**src/rtl/tlight_pkg.sv**
```systemverilog
// Shared definitions for the phased traffic-light controller.
//   state_t  : controller state encoding, also driven on the state output.
//              FLASH exists only when TLIGHT_FLASH_EN is defined.
//   RED/YELLOW/GREEN/OFF : 3-bit lamp codes.
//   lamp_at  : places one phase's lamp code at bits [3k+2:3k] of a
//              maximum-width lights bus.
package tlight_pkg;

  localparam int unsigned MAX_PHASES = 8;

  typedef enum logic [2:0] {
    RESET           = 3'd0,
    READY_TO_GO     = 3'd1,
    GO              = 3'd2,
    PREPARE_TO_STOP = 3'd3,
    ALL_RED         = 3'd4
`ifdef TLIGHT_FLASH_EN
    , FLASH         = 3'd5
`endif
  } state_t;

  localparam logic [2:0] RED    = 3'b100;
  localparam logic [2:0] YELLOW = 3'b010;
  localparam logic [2:0] GREEN  = 3'b001;
  localparam logic [2:0] OFF    = 3'b000;

  function automatic logic [3*MAX_PHASES-1:0] lamp_at(input int unsigned k,
                                                      input logic [2:0] lamp);
    logic [3*MAX_PHASES-1:0] bus;
    bus = {{(3*MAX_PHASES-3){1'b0}}, lamp};
    return bus << (3*k);
  endfunction

endpackage

```
**src/rtl/tlight_next_phase.sv**
```systemverilog
// Round-robin phase picker.
//   cur_phase  : phase currently being served.
//   demand     : per-phase service request.
//   next_phase : first phase with demand scanning cur_phase+1 .. cur_phase
//                (wrapping); cur_phase+1 when no demand is present.
module tlight_next_phase #(
  parameter int unsigned N_PHASES = 2
) (
  input  logic [$clog2(N_PHASES)-1:0] cur_phase,
  input  logic [N_PHASES-1:0]         demand,
  output logic [$clog2(N_PHASES)-1:0] next_phase
);

  localparam int unsigned PW = $clog2(N_PHASES);

  // rot[j] is the demand of phase (cur_phase + 1 + j) mod N_PHASES
  logic [N_PHASES-1:0] rot;
  logic                found;

  always_comb begin
    rot        = N_PHASES'({demand, demand} >> (32'(cur_phase) + 32'd1));
    next_phase = PW'((32'(cur_phase) + 32'd1) % N_PHASES);
    found      = 1'b0;
    for (int unsigned j = 0; j < N_PHASES; j++) begin
      if (!found && rot[j]) begin
        next_phase = PW'((32'(cur_phase) + j + 32'd1) % N_PHASES);
        found      = 1'b1;
      end
    end
  end

endmodule

```
**src/rtl/tlight_phased.sv**
```systemverilog
// Parametrised multi-phase traffic-light controller.
// Sequences N_PHASES approaches through READY_TO_GO, GO, PREPARE_TO_STOP
// and an optional ALL_RED clearance, choosing the next phase by demand.
// Optional build macro TLIGHT_FLASH_EN adds a maintenance FLASH mode.
// Ports:
//   clock     : system clock, rising edge
//   reset     : synchronous active-high reset
//   demand    : per-phase service request, sampled at phase selection
//   flash_req : maintenance flash request (ignored without TLIGHT_FLASH_EN)
//   lights    : 3-bit lamp code per phase, phase k at [3k+2:3k]
//   cur_phase : phase being served
//   state     : current state_t
module tlight_phased
  import tlight_pkg::*;
#(
  parameter int unsigned N_PHASES    = 2,
  parameter int unsigned CNT_W       = 8,
  parameter int unsigned READY_CYC   = 3,
  parameter int unsigned GO_CYC      = 15,
  parameter int unsigned STOP_CYC    = 1,
  parameter int unsigned ALL_RED_CYC = 0,
  parameter int unsigned FLASH_HALF  = 4
) (
  input  logic                        clock,
  input  logic                        reset,
  input  logic [N_PHASES-1:0]         demand,
  input  logic                        flash_req,
  output logic [3*N_PHASES-1:0]       lights,
  output logic [$clog2(N_PHASES)-1:0] cur_phase,
  output logic [2:0]                  state
);

  localparam int unsigned PW = $clog2(N_PHASES);

  if (N_PHASES < 2 || N_PHASES > MAX_PHASES) begin : g_bad_phases
    $error("tlight_phased: N_PHASES must be within 2..8");
  end
  if (READY_CYC == 0 || GO_CYC == 0 || STOP_CYC == 0 || FLASH_HALF == 0) begin : g_bad_zero
    $error("tlight_phased: READY_CYC, GO_CYC, STOP_CYC and FLASH_HALF must be >= 1");
  end
  if (64'(READY_CYC) > (64'd1 << CNT_W) || 64'(GO_CYC) > (64'd1 << CNT_W) ||
      64'(STOP_CYC) > (64'd1 << CNT_W) || 64'(ALL_RED_CYC) > (64'd1 << CNT_W) ||
      64'(FLASH_HALF) > (64'd1 << CNT_W)) begin : g_bad_width
    $error("tlight_phased: a duration exceeds the dwell counter range");
  end

  localparam logic [CNT_W-1:0] READY_LD = CNT_W'(READY_CYC - 1);
  localparam logic [CNT_W-1:0] GO_LD    = CNT_W'(GO_CYC - 1);
  localparam logic [CNT_W-1:0] STOP_LD  = CNT_W'(STOP_CYC - 1);
  localparam logic [CNT_W-1:0] AR_LD    = CNT_W'((ALL_RED_CYC != 0) ? ALL_RED_CYC - 1 : 0);
`ifdef TLIGHT_FLASH_EN
  localparam logic [CNT_W-1:0] FLASH_LD = CNT_W'(FLASH_HALF - 1);
`endif

  state_t           state_q, state_d;
  logic [PW-1:0]    phase_q, phase_d, nxt;
  logic [CNT_W-1:0] cnt_q, cnt_d;
`ifdef TLIGHT_FLASH_EN
  logic             on_q, on_d;
`endif

  tlight_next_phase #(
    .N_PHASES(N_PHASES)
  ) u_next (
    .cur_phase (phase_q),
    .demand    (demand),
    .next_phase(nxt)
  );

  always_ff @(posedge clock) begin
    if (reset) begin
      state_q <= RESET;
      phase_q <= '0;
      cnt_q   <= '0;
    end else begin
      state_q <= state_d;
      phase_q <= phase_d;
      cnt_q   <= cnt_d;
    end
  end

`ifdef TLIGHT_FLASH_EN
  always_ff @(posedge clock) begin
    if (reset) on_q <= 1'b0;
    else       on_q <= on_d;
  end
`endif

  always_comb begin
    state_d = state_q;
    phase_d = phase_q;
    cnt_d   = cnt_q - CNT_W'(1);
`ifdef TLIGHT_FLASH_EN
    on_d    = on_q;
`endif
    unique case (state_q)
      RESET: begin
        state_d = READY_TO_GO;
        phase_d = '0;
        cnt_d   = READY_LD;
      end
      READY_TO_GO: if (cnt_q == '0) begin
        state_d = GO;
        cnt_d   = GO_LD;
      end
      GO: if (cnt_q == '0) begin
        state_d = PREPARE_TO_STOP;
        cnt_d   = STOP_LD;
      end
      PREPARE_TO_STOP: if (cnt_q == '0) begin
        if (ALL_RED_CYC != 0) begin
          state_d = ALL_RED;
          cnt_d   = AR_LD;
        end else begin
          state_d = READY_TO_GO;
          phase_d = nxt;
          cnt_d   = READY_LD;
        end
      end
      ALL_RED: if (cnt_q == '0) begin
        state_d = READY_TO_GO;
        phase_d = nxt;
        cnt_d   = READY_LD;
      end
`ifdef TLIGHT_FLASH_EN
      FLASH: if (cnt_q == '0) begin
        cnt_d = FLASH_LD;
        on_d  = !on_q;
      end
`endif
      default: begin
        state_d = RESET;
        phase_d = '0;
        cnt_d   = '0;
      end
    endcase
`ifdef TLIGHT_FLASH_EN
    // Flash overrides the normal sequence from any running state; the
    // FLASH case above only handles the yellow/off toggling while held.
    if (flash_req && state_q != RESET) begin
      state_d = FLASH;
      phase_d = phase_q;
      if (state_q != FLASH) begin
        cnt_d = FLASH_LD;
        on_d  = 1'b1;
      end
    end else if (state_q == FLASH) begin
      state_d = RESET;
      phase_d = '0;
      cnt_d   = '0;
    end
`endif
  end

  logic [3*MAX_PHASES-1:0] bus;
  logic [2:0]              lamp;

  always_comb begin
    bus  = '0;
    lamp = RED;
    for (int unsigned k = 0; k < N_PHASES; k++) begin
      lamp = RED;
      if (PW'(k) == phase_q) begin
        if (state_q == GO)
          lamp = GREEN;
        else if (state_q == READY_TO_GO || state_q == PREPARE_TO_STOP)
          lamp = YELLOW;
      end
`ifdef TLIGHT_FLASH_EN
      if (state_q == FLASH) lamp = on_q ? YELLOW : OFF;
`endif
      bus = bus | lamp_at(k, lamp);
    end
  end

  assign lights    = bus[3*N_PHASES-1:0];
  assign cur_phase = phase_q;
  assign state     = state_q;

  // Upper bus bits beyond N_PHASES and flash_req in the non-flash build
  // carry no information.
  logic unused_ok;
  assign unused_ok = ^{bus, flash_req};

endmodule

```
**config.mk**
```make
export PLATFORM = asap7
export DESIGN_NAME = tlight_phased
export DESIGN_NICKNAME = d
export VERILOG_FILES = /design/src/rtl/tlight_pkg.sv /design/src/rtl/tlight_next_phase.sv /design/src/rtl/tlight_phased.sv
export SDC_FILE = /design/constraint.sdc
export NUM_CORES = 1
export LEC_CHECK = 0
export BUFFER_PORTS_ARGS = -buffer_cell BUFx2_ASAP7_75t_R
export CORE_MARGIN = 1.2
export CORE_UTILIZATION = 50
export CORNER = BC
export CTS_CLUSTER_SIZE = 12
export DETAILED_ROUTE_END_ITERATION = 8
export PLACE_DENSITY_LB_ADDON = 0.1
export SYNTH_ARGS = -nofsm -noshare
export SYNTH_HDL_FRONTEND = slang
export SYNTH_SLANG_ARGS = --single-unit
```
**constraint.sdc**
```tcl
# times in ps, capacitances in fF
create_clock -name clock -period 240 [get_ports clock]
set_input_delay 24 -clock clock [delete_from_list [all_inputs] [get_ports clock]]
set_output_delay 24 -clock clock [all_outputs]
set_load 5 [all_outputs]
```
Yosys cells after proc, flatten, opt, wreduce, memory -nomap -nowiden:

Cells that the tools add are included.

* multipliers: 0
* eq/ne operators: 7
* multiplexer cells: 16
* magnitude comparators: 0
* $add $sub $neg: 3
* divide/modulo/power cells: 0
* bitwise gates (word level): 2
* shift operators: 1
* reduce and logical (&&, ||, !) cells: 9

Operators by type and width (number)
* 8-bit case mux with 4 select lines: 1
* 8-bit two-way mux: 3
* 3-bit two-way mux: 7
* 3-bit case mux with 4 select lines: 1
* 8-bit logical NOT: 1
* 8-bit by 1-bit subtractor with 8-bit output (second input constant): 1
* 3-bit by 2-bit equality test with 1-bit output (second input constant): 2
* 3-bit by 6-bit bitwise OR with 6-bit output: 1
* 2-bit != test (second input constant): 2
* 2-bit OR reduction: 2
* 4-bit by 2-bit right shift with 2-bit output: 1
* 3-bit by 1-bit equality test with 1-bit output (second input constant): 1
* 3-bit equality test (second input constant): 1
* 3-bit logical NOT: 1
* 1-bit two-way mux: 3
* 3-bit AND reduction: 1
* 1-bit by 1-bit adder with 2-bit output (second input constant): 1
* 2-bit by 1-bit != test with 1-bit output (second input constant): 1
* 1-bit case mux with 2 select lines: 1
* 2-bit AND reduction: 1
* 1-bit adder (second input constant): 1
* 1-bit logical AND: 1
* 1-bit logical NOT: 1
* 1-bit logical OR: 1
* 1-bit NOT: 1

* bits in registers: 12
* memories: 0
* bits in latches: 0
* memory bits (read-only): 0
* RAM bits: 0

Depth between registers and ports, before layout:

Gate-level depths: netlist of run 1.

* depth in word-level cells: 8
* depth in mapped cells: 5
* depth with buffers taken out: 4

Hierarchy:

Synthesis of run 1 repeated with hierarchy kept, for this count alone.

* cells, all modules: 70
* area, all modules: 9.477 µm²

Modules (own cells, without submodules)
* tlight_phased: sequential area each 3.208 µm², instances 1, cells an instance 67, area each 9.244 µm²
* tlight_next_phase: sequential area each 0.000 µm², instances 1, cells an instance 3, area each 0.233 µm²

Worst setup path after synthesis of run 1:

OpenSTA, ideal clock, no wires.

* path kind: register to register
* start point: register cnt_q[0]
* end point: register state_q[0], in the netlist state[0]
* clock period less this slack: 160.2 ps
* arrival time: 150.1 ps
* stages on the path, launching flop included: 5
* path slack: 79.8 ps
* library setup time: 10.1 ps
* cell sequence: DFFHQNx1 > AND5x2 > NAND3x2 > OR3x1 > OA211x2

* cells in the longest elaborated chain, start to end: 3

RTL lines
* start, declared: line tlight_phased.sv:57 `logic [CNT_W-1:0] cnt_q, cnt_d;`
* start signal, assigned: line tlight_phased.sv:78 `cnt_q <= cnt_d;`
* 8-bit logical NOT (*)
* 2-bit != test (no source line) or 2-bit by 1-bit != test with 1-bit output (tied branches)
* 3-bit AND reduction (no source line) (*)
* end signal, assigned: line tlight_phased.sv:76 `state_q <= state_d;`
* end, declared: line tlight_phased.sv:55 `state_t state_q, state_d;`

Mark *: on every way between the ends. The rest lies on a longest branch, timed or not.
A chain may end at the register's enable or synchronous reset.

Final worst setup path of run 1:

* start point: register state_q[0], in the netlist state[0]
* end point: output lights[1]

* cells in the longest elaborated chain, start to end: 6

RTL lines
* 3-bit by 1-bit equality test with 1-bit output or 3-bit by 2-bit equality test with 1-bit output (tied branches): line tlight_phased.sv:166 `else if (state_q == READY_TO_GO || state_q == PREPARE_TO_STOP)`
* 1-bit logical OR: line tlight_phased.sv:166
* 3-bit two-way mux: line tlight_phased.sv:166
* 3-bit two-way mux (*): line tlight_phased.sv:164 `if (state_q == GO)`
* 3-bit two-way mux (*): line tlight_phased.sv:163 `if (PW'(k) == phase_q) begin`
* 3-bit by 6-bit bitwise OR with 6-bit output (*): line tlight_phased.sv:172 `bus = bus | lamp_at(k, lamp);`
* end, declared: line tlight_phased.sv:28 `output logic [3*N_PHASES-1:0] lights,`

Marks and branches as above.

==> flow_summary_export.csv, run 1 <==
group,metric,value,unit
detailed_routing,wl,126,um
timing,finalCritPeriodShare,0.7310,
yosys,yosysSeqAreaShare,0.3667,
yosys,syn-instance-count,66,
timing,drv_slew,0,
placed_design,hpwl,102.7,um
finish,nets,84,
detailed_routing,drt_first_pass_iters,2,
power,powerDensity,43800,nW/um^2
setup_path,setup.worst_path.class,"reg2out",
yosys,synth_compound_area_frac,0.1617,
detailed_routing,ant_nets,0,
timing,tns,0,ps
finish,n_antenna_cell,0,
cts,clkSlewWorstSetupHoldPaths,15,ps
detailed_routing,drt_iter0_drc,13,
yosys,syn_area_per_cell,0.1325,um^2
cts,clock_path_buffers,2,
floorplan,dieArea,43.32,um^2
setup_path,path_max_fanout,10,
detailed_routing,wl_m3,63,um
global_route,grt_pass1_vias,591,
timing,hold_viol,0,
placed_design,pre_cts_ws,73.31,ps
yosys,yosys_register_bits,11,
timing,setup_slack,64.56,ps
finish,nFillCells,91,
detailed_routing,m2_length,49,um
run_status,status,"finished, final reports clean",
yosys,synth_comb_area_leader,"simple AND/OR/NAND/NOR gates",
timing,timing.final.crit_period,175.4,ps
setup_path,reg2reg_from,"cnt_q[0]",
finish,layout.area.seq,3.208,um^2
timing,relSlewSlack,0.8088,
detailed_routing,drc,0,
placed_design,gp_congestion,0.4891,
placed_design,portBuffers,12,
cts,cts_root_buffer,"BUFx2",
timing,rsz0062_at_grt,"no",
floorplan,io_pins,15,
cts,clock-sinks,11,
setup_path,worst-r2r-setup-slack,78,ps
cts,ctsHoldBuffers,0,
global_route,grt_pass1_wl,222,um
run,cap_violations,0,
setup_path,rr_endpoint,"state[0]",
timing,fmax,5700,MHz
floorplan,die_w,6.582,um
yosys,synth_fa_ha_area_frac,0.01500,
yosys,synth_nets,71,
timing,worst_pin_slew,61.18,ps
yosys,synth.distinct_cells,23,
floorplan,rows,14,
yosys,synthTopCellsByArea,"DFFHQNx1, AND3x1, OA211x2",
cts,cts_made_buffers,3,
timing,setup_viol,0,
setup_path,crit_path_start,"state[0]",
timing,fin_worst_skew,1.545,ps
floorplan,chipHeight,6.582,um
cts,clock_latency,29,ps
setup_path,worstRegToRegCells,4,
yosys,synth_top_cell_area_share,0.3667,
power,leakage,6.335,nW
cts,cts_resized,0,
global_route,grt_max_degree,11,
setup_path,arrival,151,ps
detailed_routing,dr_total_vias,584,
worst_hold_path,hp-class,"in2reg",
setup_path,critPathRequiredTime,216,ps
setup_path,endpoint_kind,"primary output",
finish,multi_input_area,4.841,um^2
yosys,ys.warnings.count,1,
cts,htreeDepth,1,
floorplan,start_util,0.5639,
cts,postCtsSetupRepairBufs,0,
cts,cts_tree,"done",
yosys,syn-cell-area,8.748,um^2
yosys,yosys.area_share.simple,0.3217,
detailed_routing,viasPerCell,5.509,
detailed_routing,dr_wl_m4,8,um
detailed_routing,wl_per_cell,1.189,um
yosys,synth_area_leader_cell,"DFFHQNx1",
global_route,grt.total_usage,0.03977,
setup_path,startpoint_type,"flop",
global_route,grt-ovfl-total,0,
setup_path,cp-endpoint,"lights[1]",
power,totalPowerFinal,0.0004534,W
power,vdd_drop_max,8.410,mV
finish,syn_to_final_growth,18.33,%
floorplan,fp.coreArea,15.51,um^2
yosys,synth_xor_area_frac,0.05500,
finish,drive_above_1_share,0.4487,
==> registers in the layout, summed over array words and instances, names as in the netlist <==
register / count
cnt_q: 8
state: 2
cur_phase: 1
==> worst min path at each step <==
| stage | startpoint | endpoint | slack (ps) | cells after the start |
|---|---|---|---|---|
| after CTS | reset | state[1] | 4 | 2 |
| after global routing | reset | state[1] | 4 | 2 |
| final | reset | state[1] | 5 | 2 |
| after floorplan | reset | state[1] | 19 | 1 |
| after detailed placement | reset | state[1] | 37 | 2 |
| after global placement | reset | state[1] | 37 | 2 |
==> cell usage after synthesis <==
cell type   n
NAND3x2     1
OR3x1       2
OAI21x1     1
AND2x2      5
NAND2x1     5
BUFx3       1
NOR2x1      2
AND3x1      8
OA21x2      3
AND5x2      1
BUFx6f      1
XNOR2x2     2
OR4x1       3
OA211x2     4
AOI21x1     3
BUFx2       2
AO21x1      2
MAJx2       1
DFFHQNx1   11
INVx1       5
INVx2       1
TIELOx1     1
XOR2x2      1
==> final cells by class <==
| class | count | area share |
|---|---|---|
| Tap cell | 28 | 0.07887 |
| Inverter | 6 | 0.02676 |
| Sequential cell | 11 | 0.3099 |
| Tie cell | 1 | 0.004225 |
| Multi-Input combinational cell | 44 | 0.4676 |
| Timing Repair Buffer | 12 | 0.08451 |
| Clock buffer | 4 | 0.02817 |
==> stage by stage <==
stage / util / hold WS (ps) / cell area [um^2] / cells
6_report: 0.6673 / 4.690 / 10.35 / 106
5_1_grt: 0.6673 / 3.927 / 10.35 / 106
4_1_cts: 0.6673 / 4.260 / 10.35 / 106
3_5_place_dp: 0.6485 / 37.01 / 10.06 / 102
3_3_place_gp: 0.6485 / 36.90 / 10.06 / 102
2_1_floorplan: - / 18.73 / 8.748 / 66
==> report_power, final <==
part	switching, W	leakage (nW)	internal [W]
registers	0.0000433	1.78	0.000114
clock network	0.0000229	0.174	0.0000221
logic	0.000128	4.38	0.000123
total	0.000194	6.34	0.000259
==> critical path: stages, from the launching register on <==
cell and delay [ps]:
DFFHQNx1 61, INVx1 23, AND2x2 19, BUFx2 19
==> layer usage <==
| metal | GRT usage | vias to the layer above | part of all wire |
|---|---|---|---|
| M7 | 0 | - | 0 |
| M6 | 0 | 0 | 0 |
| M5 | 0.01421 | 0 | 0.040 |
| M4 | 0.01780 | 12 | 0.063 |
| M3 | 0.07790 | 25 | 0.50 |
| M2 | 0.08384 | 301 | 0.39 |
| M1 | - | 246 | - |
==> cell usage in the layout (no fill, tap or decap) <==
cell type	instances
INVx2	1
MAJx2	1
OA21x2	3
XNOR2x2	2
AO21x1	2
NAND2x1	5
AOI21x1	3
INVx1	5
DFFHQNx1	11
AND5x2	1
NOR2x1	2
XOR2x2	1
NAND3x2	1
AND2x2	5
TIELOx1	1
OR3x1	2
BUFx2	16
AND3x1	8
OR4x1	3
OAI21x1	1
OA211x2	4
==> logic make-up (layout without fill, tap and decap cells) <==
logic type / after synthesis / in the layout
buffers and inverters: 10 / 22
flip-flops: 11 / 11
XOR/XNOR: 3 / 3
AO/OA/AOI/OAI: 13 / 13
AND/OR/NAND/NOR: 27 / 27
other: 1 / 1
adder cells (fa/ha/maj): 1 / 1
(Power assumes the default switching activity.)
==> run 2: changes to the inputs <==
--- a/config.mk
+++ b/config.mk
@@ -6,8 +6,9 @@
 export NUM_CORES = 1
 export LEC_CHECK = 0
 export BUFFER_PORTS_ARGS = -buffer_cell BUFx2_ASAP7_75t_R
+export CORE_ASPECT_RATIO = 0.9
 export CORE_MARGIN = 1.2
-export CORE_UTILIZATION = 50
+export CORE_UTILIZATION = 47
 export CORNER = BC
 export CTS_CLUSTER_SIZE = 12
 export DETAILED_ROUTE_END_ITERATION = 8
==> constraint.sdc (replaced) <==
# times in ps, capacitances in fF
create_clock -name clock -period 160 [get_ports clock]
set_input_delay 16 -clock clock [delete_from_list [all_inputs] [get_ports clock]]
set_output_delay 16 -clock clock [all_outputs]
set_load 5 [all_outputs]
==> flow_summary_export.csv, run 2 (same netlist as run 1, synthesis figures left out) <==
group,metric,value,unit
detailed_routing,dr_total_vias,671,
floorplan,io_pins,15,
floorplan,dieArea,45.10,um^2
cts,cts_tree,"done",
setup_path,arrival,138,ps
finish,nets,96,
cts,cts_root_buffer,"BUFx2",
finish,top_register,"cnt_q",
timing,worst_pin_slew,40.98,ps
timing,drv_slew,0,
worst_hold_path,min_from,"reset",
cts,htreeDepth,1,
floorplan,die_w,6.947,um
setup_path,crit_path_start,"cur_phase",
setup_path,reg2reg_from,"cnt_q[4]",
timing,tns,0,ps
detailed_routing,viasPerCell,5.686,
timing,rsz0062_at_grt,"no",
detailed_routing,drt_first_pass_iters,2,
timing,timing.final.crit_period,153.8,ps
timing,fmax,6501,MHz
cts,clock-sinks,11,
floorplan,start_util,0.5163,
finish,largest_reg_flops,8,
global_route,grt.total_usage,0.04376,
timing,relSlewSlack,0.8719,
run,cap_violations,0,
timing,fin_worst_skew,1.804,ps
worst_hold_path,hp-class,"in2reg",
run_status,status,"finished, final reports clean",
detailed_routing,drc,0,
floorplan,rows,14,
power,vdd_drop_max,15.29,mV
setup_path,path_max_fanout,5,
detailed_routing,wl_per_cell,1.263,um
cts,clock_latency,30,ps
power,leakage,7.489,nW
placed_design,gp_congestion,0.4917,
setup_path,setup.worst_path.class,"reg2out",
floorplan,chipHeight,6.492,um
finish,drive_above_1_share,0.5333,
timing,hold_viol,0,
finish,final_cell_mix,"BUFx2, BUFx3, DFFHQNx1, AND3x1",
placed_design,portBuffers,12,
finish,syn_to_final_growth,30.33,%
timing,finalCritPeriodShare,0.9614,
timing,setup_viol,0,
setup_path,startpoint_type,"flop",
detailed_routing,drt_iter0_drc,19,
cts,clkSlewWorstSetupHoldPaths,16,ps
global_route,grt_pass1_wl,253,um
setup_path,critPathRequiredTime,144,ps
global_route,grt-ovfl-total,0,
power,powerDensity,67120,nW/um^2
cts,cts_made_buffers,3,
finish,nFillCells,102,
detailed_routing,ant_nets,0,
placed_design,hpwl,114.8,um
finish,final_common_cell,"BUFx2",
floorplan,fp.coreArea,16.94,um^2
timing,whs,7.148,ps
global_route,grt_max_degree,9,
detailed_routing,wl,149,um
setup_path,endpoint_kind,"primary output",
global_route,grt_pass1_vias,613,
finish,n_antenna_cell,0,
cts,clock_path_buffers,2,
==> run 2: cell types whose count changed in the layout (fill, tap and decap cells not counted) <==
| cell | previous run | this run |
|---|---|---|
| BUFx3 | 0 | 11 |
| DFFHQNx1 | 11 | 10 |
| BUFx2 | 16 | 17 |
| DFFHQNx2 | 0 | 1 |
==> run 2: metrics by stage <==
step	power, W	setup slack (ps)	instance area [um^2]	std cells	util
detailed placement	0.0006851	7.116	10.85	111	0.6403
global placement	0.0006835	7.858	10.85	111	0.6403
global route	0.0007948	1.033	11.40	118	0.6730
CTS	0.0007533	1.006	11.23	116	0.6627
floorplan	0.0005814	2.264	8.748	66	-
finish	0.0007653	6.176	11.40	118	0.6730
==> run 2: path summary, 6_finish.rpt <==
check               to  slack (ps)  cells after the start
min reg2reg   cnt_q[7]          44                      2
min           state[1]           7                      3
max reg2reg   state[0]          10                      4
max          lights[0]           6                      3
==> run 2: repair_timing <==
item / CTS / global route
hold buffers: 1 / 0
gates resized for setup: 1 / 0
setup endpoints to repair: 3 / 3
setup buffers: 0 / 2
hold endpoints to repair: 1 / 0
==> run 2: layer usage <==
layer / vias to the layer above / wire [um] / GRT usage
M6: 0 / 0 / 0
M3: 39 / 70 / 0.07829
M1: 270 / - / -
M2: 345 / 60 / 0.09555
M7: - / 0 / 0
M4: 17 / 11 / 0.01996
M5: 0 / 7 / 0.02201
==> run 2: cell type report <==
type                            instances  area [um^2]  area share
Sequential cell                        11        3.222      0.2826
Tie cell                                1      0.04374    0.003836
Multi-Input combinational cell         44        4.841      0.4246
Tap cell                               28       0.8165     0.07161
Inverter                                6       0.2770     0.02430
Clock buffer                            4       0.2916     0.02558
Timing Repair Buffer                   24        1.910      0.1675
==> run 2: critical path, stage by stage, from the launching register on <==
cell and delay (ps):
DFFHQNx1 48, BUFx3 21, AND3x1 18, BUFx2 19
==> run 2: power by group <==
group / internal, W / switching [W]
combinational: 0.000249 / 0.000237
sequential: 0.000172 / 0.0000382
clock: 0.0000332 / 0.0000361
total: 0.000454 / 0.000311
==> run 3: changes to the inputs <==
--- a/config.mk
+++ b/config.mk
@@ -13,6 +13,7 @@
 export CTS_CLUSTER_SIZE = 12
 export DETAILED_ROUTE_END_ITERATION = 8
 export PLACE_DENSITY_LB_ADDON = 0.1
+export SETUP_SLACK_MARGIN = 15.0
 export SYNTH_ARGS = -nofsm -noshare
 export SYNTH_HDL_FRONTEND = slang
 export SYNTH_SLANG_ARGS = --single-unit
==> flow_summary_export.csv, run 3 (same netlist as run 1, synthesis figures left out) <==
group,metric,value,unit
cts,clock-sinks,11,
detailed_routing,m2_length,57,um
finish,final_cell_mix,"BUFx3, BUFx2, DFFHQNx1, AND3x1, NAND2x1",
cts,clkSlewWorstSetupHoldPaths,15,ps
floorplan,rows,14,
setup_path,crit_slowest_cell,"DFFHQNx2",
global_route,grt_pass1_vias,642,
floorplan,start_util,0.5163,
floorplan,fp.coreArea,16.94,um^2
cts,clock_latency,30,ps
setup_path,reg2reg_from,"cnt_q[4]",
timing,relSlewSlack,0.8591,
cts,cts_made_buffers,3,
run_status,status,"finished, final reports clean",
detailed_routing,dr_total_vias,668,
finish,n_antenna_cell,0,
setup_path,critPathRequiredTime,144,ps
timing,tns,0,ps
detailed_routing,wl_m3,76,um
setup_path,rr_endpoint,"state[0]",
global_route,grt.total_usage,0.04360,
setup_path,crit_path_start,"state[0]",
global_route,grt-ovfl-total,0,
setup_path,crit_path_max_incr_delay,52,ps
floorplan,dieArea,45.10,um^2
timing,worst_pin_slew,45.10,ps
timing,whs,8.748,ps
finish,largest_reg_flops,8,
setup_path,cp_num_buf_inv,2,
setup_path,endpoint_kind,"primary output",
timing,rsz0062_at_grt,"yes",
setup_path,setup.worst_path.class,"reg2out",
timing,fin_worst_skew,1.739,ps
run,cap_violations,0,
finish,drive_above_1_share,0.5918,
finish,top_register,"cnt_q",
floorplan,die_w,6.947,um
detailed_routing,wl,152,um
power,vdd_drop_max,18.93,mV
detailed_routing,viasPerCell,5.302,
placed_design,portBuffers,12,
floorplan,chipHeight,6.492,um
placed_design,hpwl,115.6,um
setup_path,arrival,135,ps
finish,nets,104,
finish,syn_to_final_growth,41.00,%
timing,finalCritPeriodShare,0.9451,
cts,cts_root_buffer,"BUFx2",
timing,setup_slack,8.785,ps
detailed_routing,wl_per_cell,1.206,um
cts,htreeDepth,1,
detailed_routing,drt_first_pass_iters,2,
global_route,grt_max_degree,7,
detailed_routing,drc,0,
worst_hold_path,hp-class,"in2reg",
placed_design,pre_cts_ws,7.379,ps
cts,clock_path_buffers,2,
setup_path,cp_cell_sequence,"NAND2x1, BUFx3, NAND2x1, BUFx3",
detailed_routing,drt_iter0_drc,12,
placed_design,gp_congestion,0.4969,
timing,setup_viol,0,
setup_path,cp.depth,4,
timing,timing.final.crit_period,151.2,ps
setup_path,startpoint_type,"flop",
power,powerDensity,67420,nW/um^2
floorplan,io_pins,15,
setup_path,worstRegToRegCells,4,
detailed_routing,dr_wl_m4,11,um
timing,drv_slew,0,
timing,hold_viol,0,
setup_path,worst-r2r-setup-slack,13,ps
timing,fmax,6613,MHz
setup_path,path_max_fanout,4,
global_route,grt_pass1_wl,251,um
finish,nFillCells,81,
power,leakage,8.771,nW
setup_path,cp-endpoint,"lights[2]",
setup_path,cpLargestDelayFamily,"flip-flops",
cts,cts_tree,"done",
finish,final_common_cell,"BUFx3",
detailed_routing,ant_nets,0,
## run 3: changes by cell type in the layout (fill, tap and decap cells not counted)
cell	previous run	this run
AND2x2	5	4
AND2x4	0	1
BUFx2	17	11
BUFx3	11	24
BUFx6f	0	1
INVx1	5	3
INVx2	1	3
## run 3: how the worst min path moves through the flow
| stage | slack (ps) | depth (start not counted) | startpoint | endpoint |
|---|---|---|---|---|
| 6_report | 9 | 3 | reset | state[1] |
| 5_1_grt | 8 | 3 | reset | state[1] |
| 4_1_cts | 7 | 3 | reset | state[1] |
| 3_5_place_dp | 29 | 2 | reset | state[1] |
| 3_3_place_gp | 29 | 2 | reset | state[1] |
| 2_1_floorplan | 11 | 1 | reset | state[1] |
## run 3: layout make-up
type                    instances  area, um^2  area share
repair buffers                 32       2.756      0.2234
multi-input cells              44       4.899      0.3972
clock buffers                   4      0.2916     0.02364
well taps                      28      0.8165     0.06619
tie cells                       1     0.04374    0.003546
flip-flops and latches         11       3.222      0.2612
inverters                       6      0.3062     0.02482
## run 3: layer usage
metal  GRT usage  up-vias  share of wire
M1             -      286              -
M7             0        -              0
M2       0.08172      341           0.38
M4       0.02632       13          0.072
M5       0.01531        0          0.039
M3       0.08968       28           0.50
M6             0        0              0
## run 3: worst min-delay path, delay by kind of cell
family | cells | cell delay, ps
buffers and inverters | 2 | 27
AOI/OAI and AO/OA | 1 | 7
## run 3: stage by stage
step                instance area (um^2)    util  total power (W)  instances
detailed placement                 10.96  0.6472        0.0006854        112
global placement                   10.96  0.6472        0.0006851        112
global route                       12.33  0.7281        0.0008597        126
finish                             12.33  0.7281        0.0008316        126
floorplan                          8.777       -        0.0005823         66
CTS                                11.93  0.7040        0.0007978        123
## run 3: timing repair
item                                    4_1_cts  5_1_grt
resized for setup                             4        6
endpoints found under the hold margin         1        0
endpoints found under the setup margin        8        8
pin swaps                                     2        3
setup buffers                                 6        3
hold buffers                                  1        0
## run 3: where the power goes
group	internal, W	switching [W]
clock network	0.0000332	0.0000348
registers	0.000172	0.0000386
logic	0.000302	0.000251
total	0.000507	0.000324
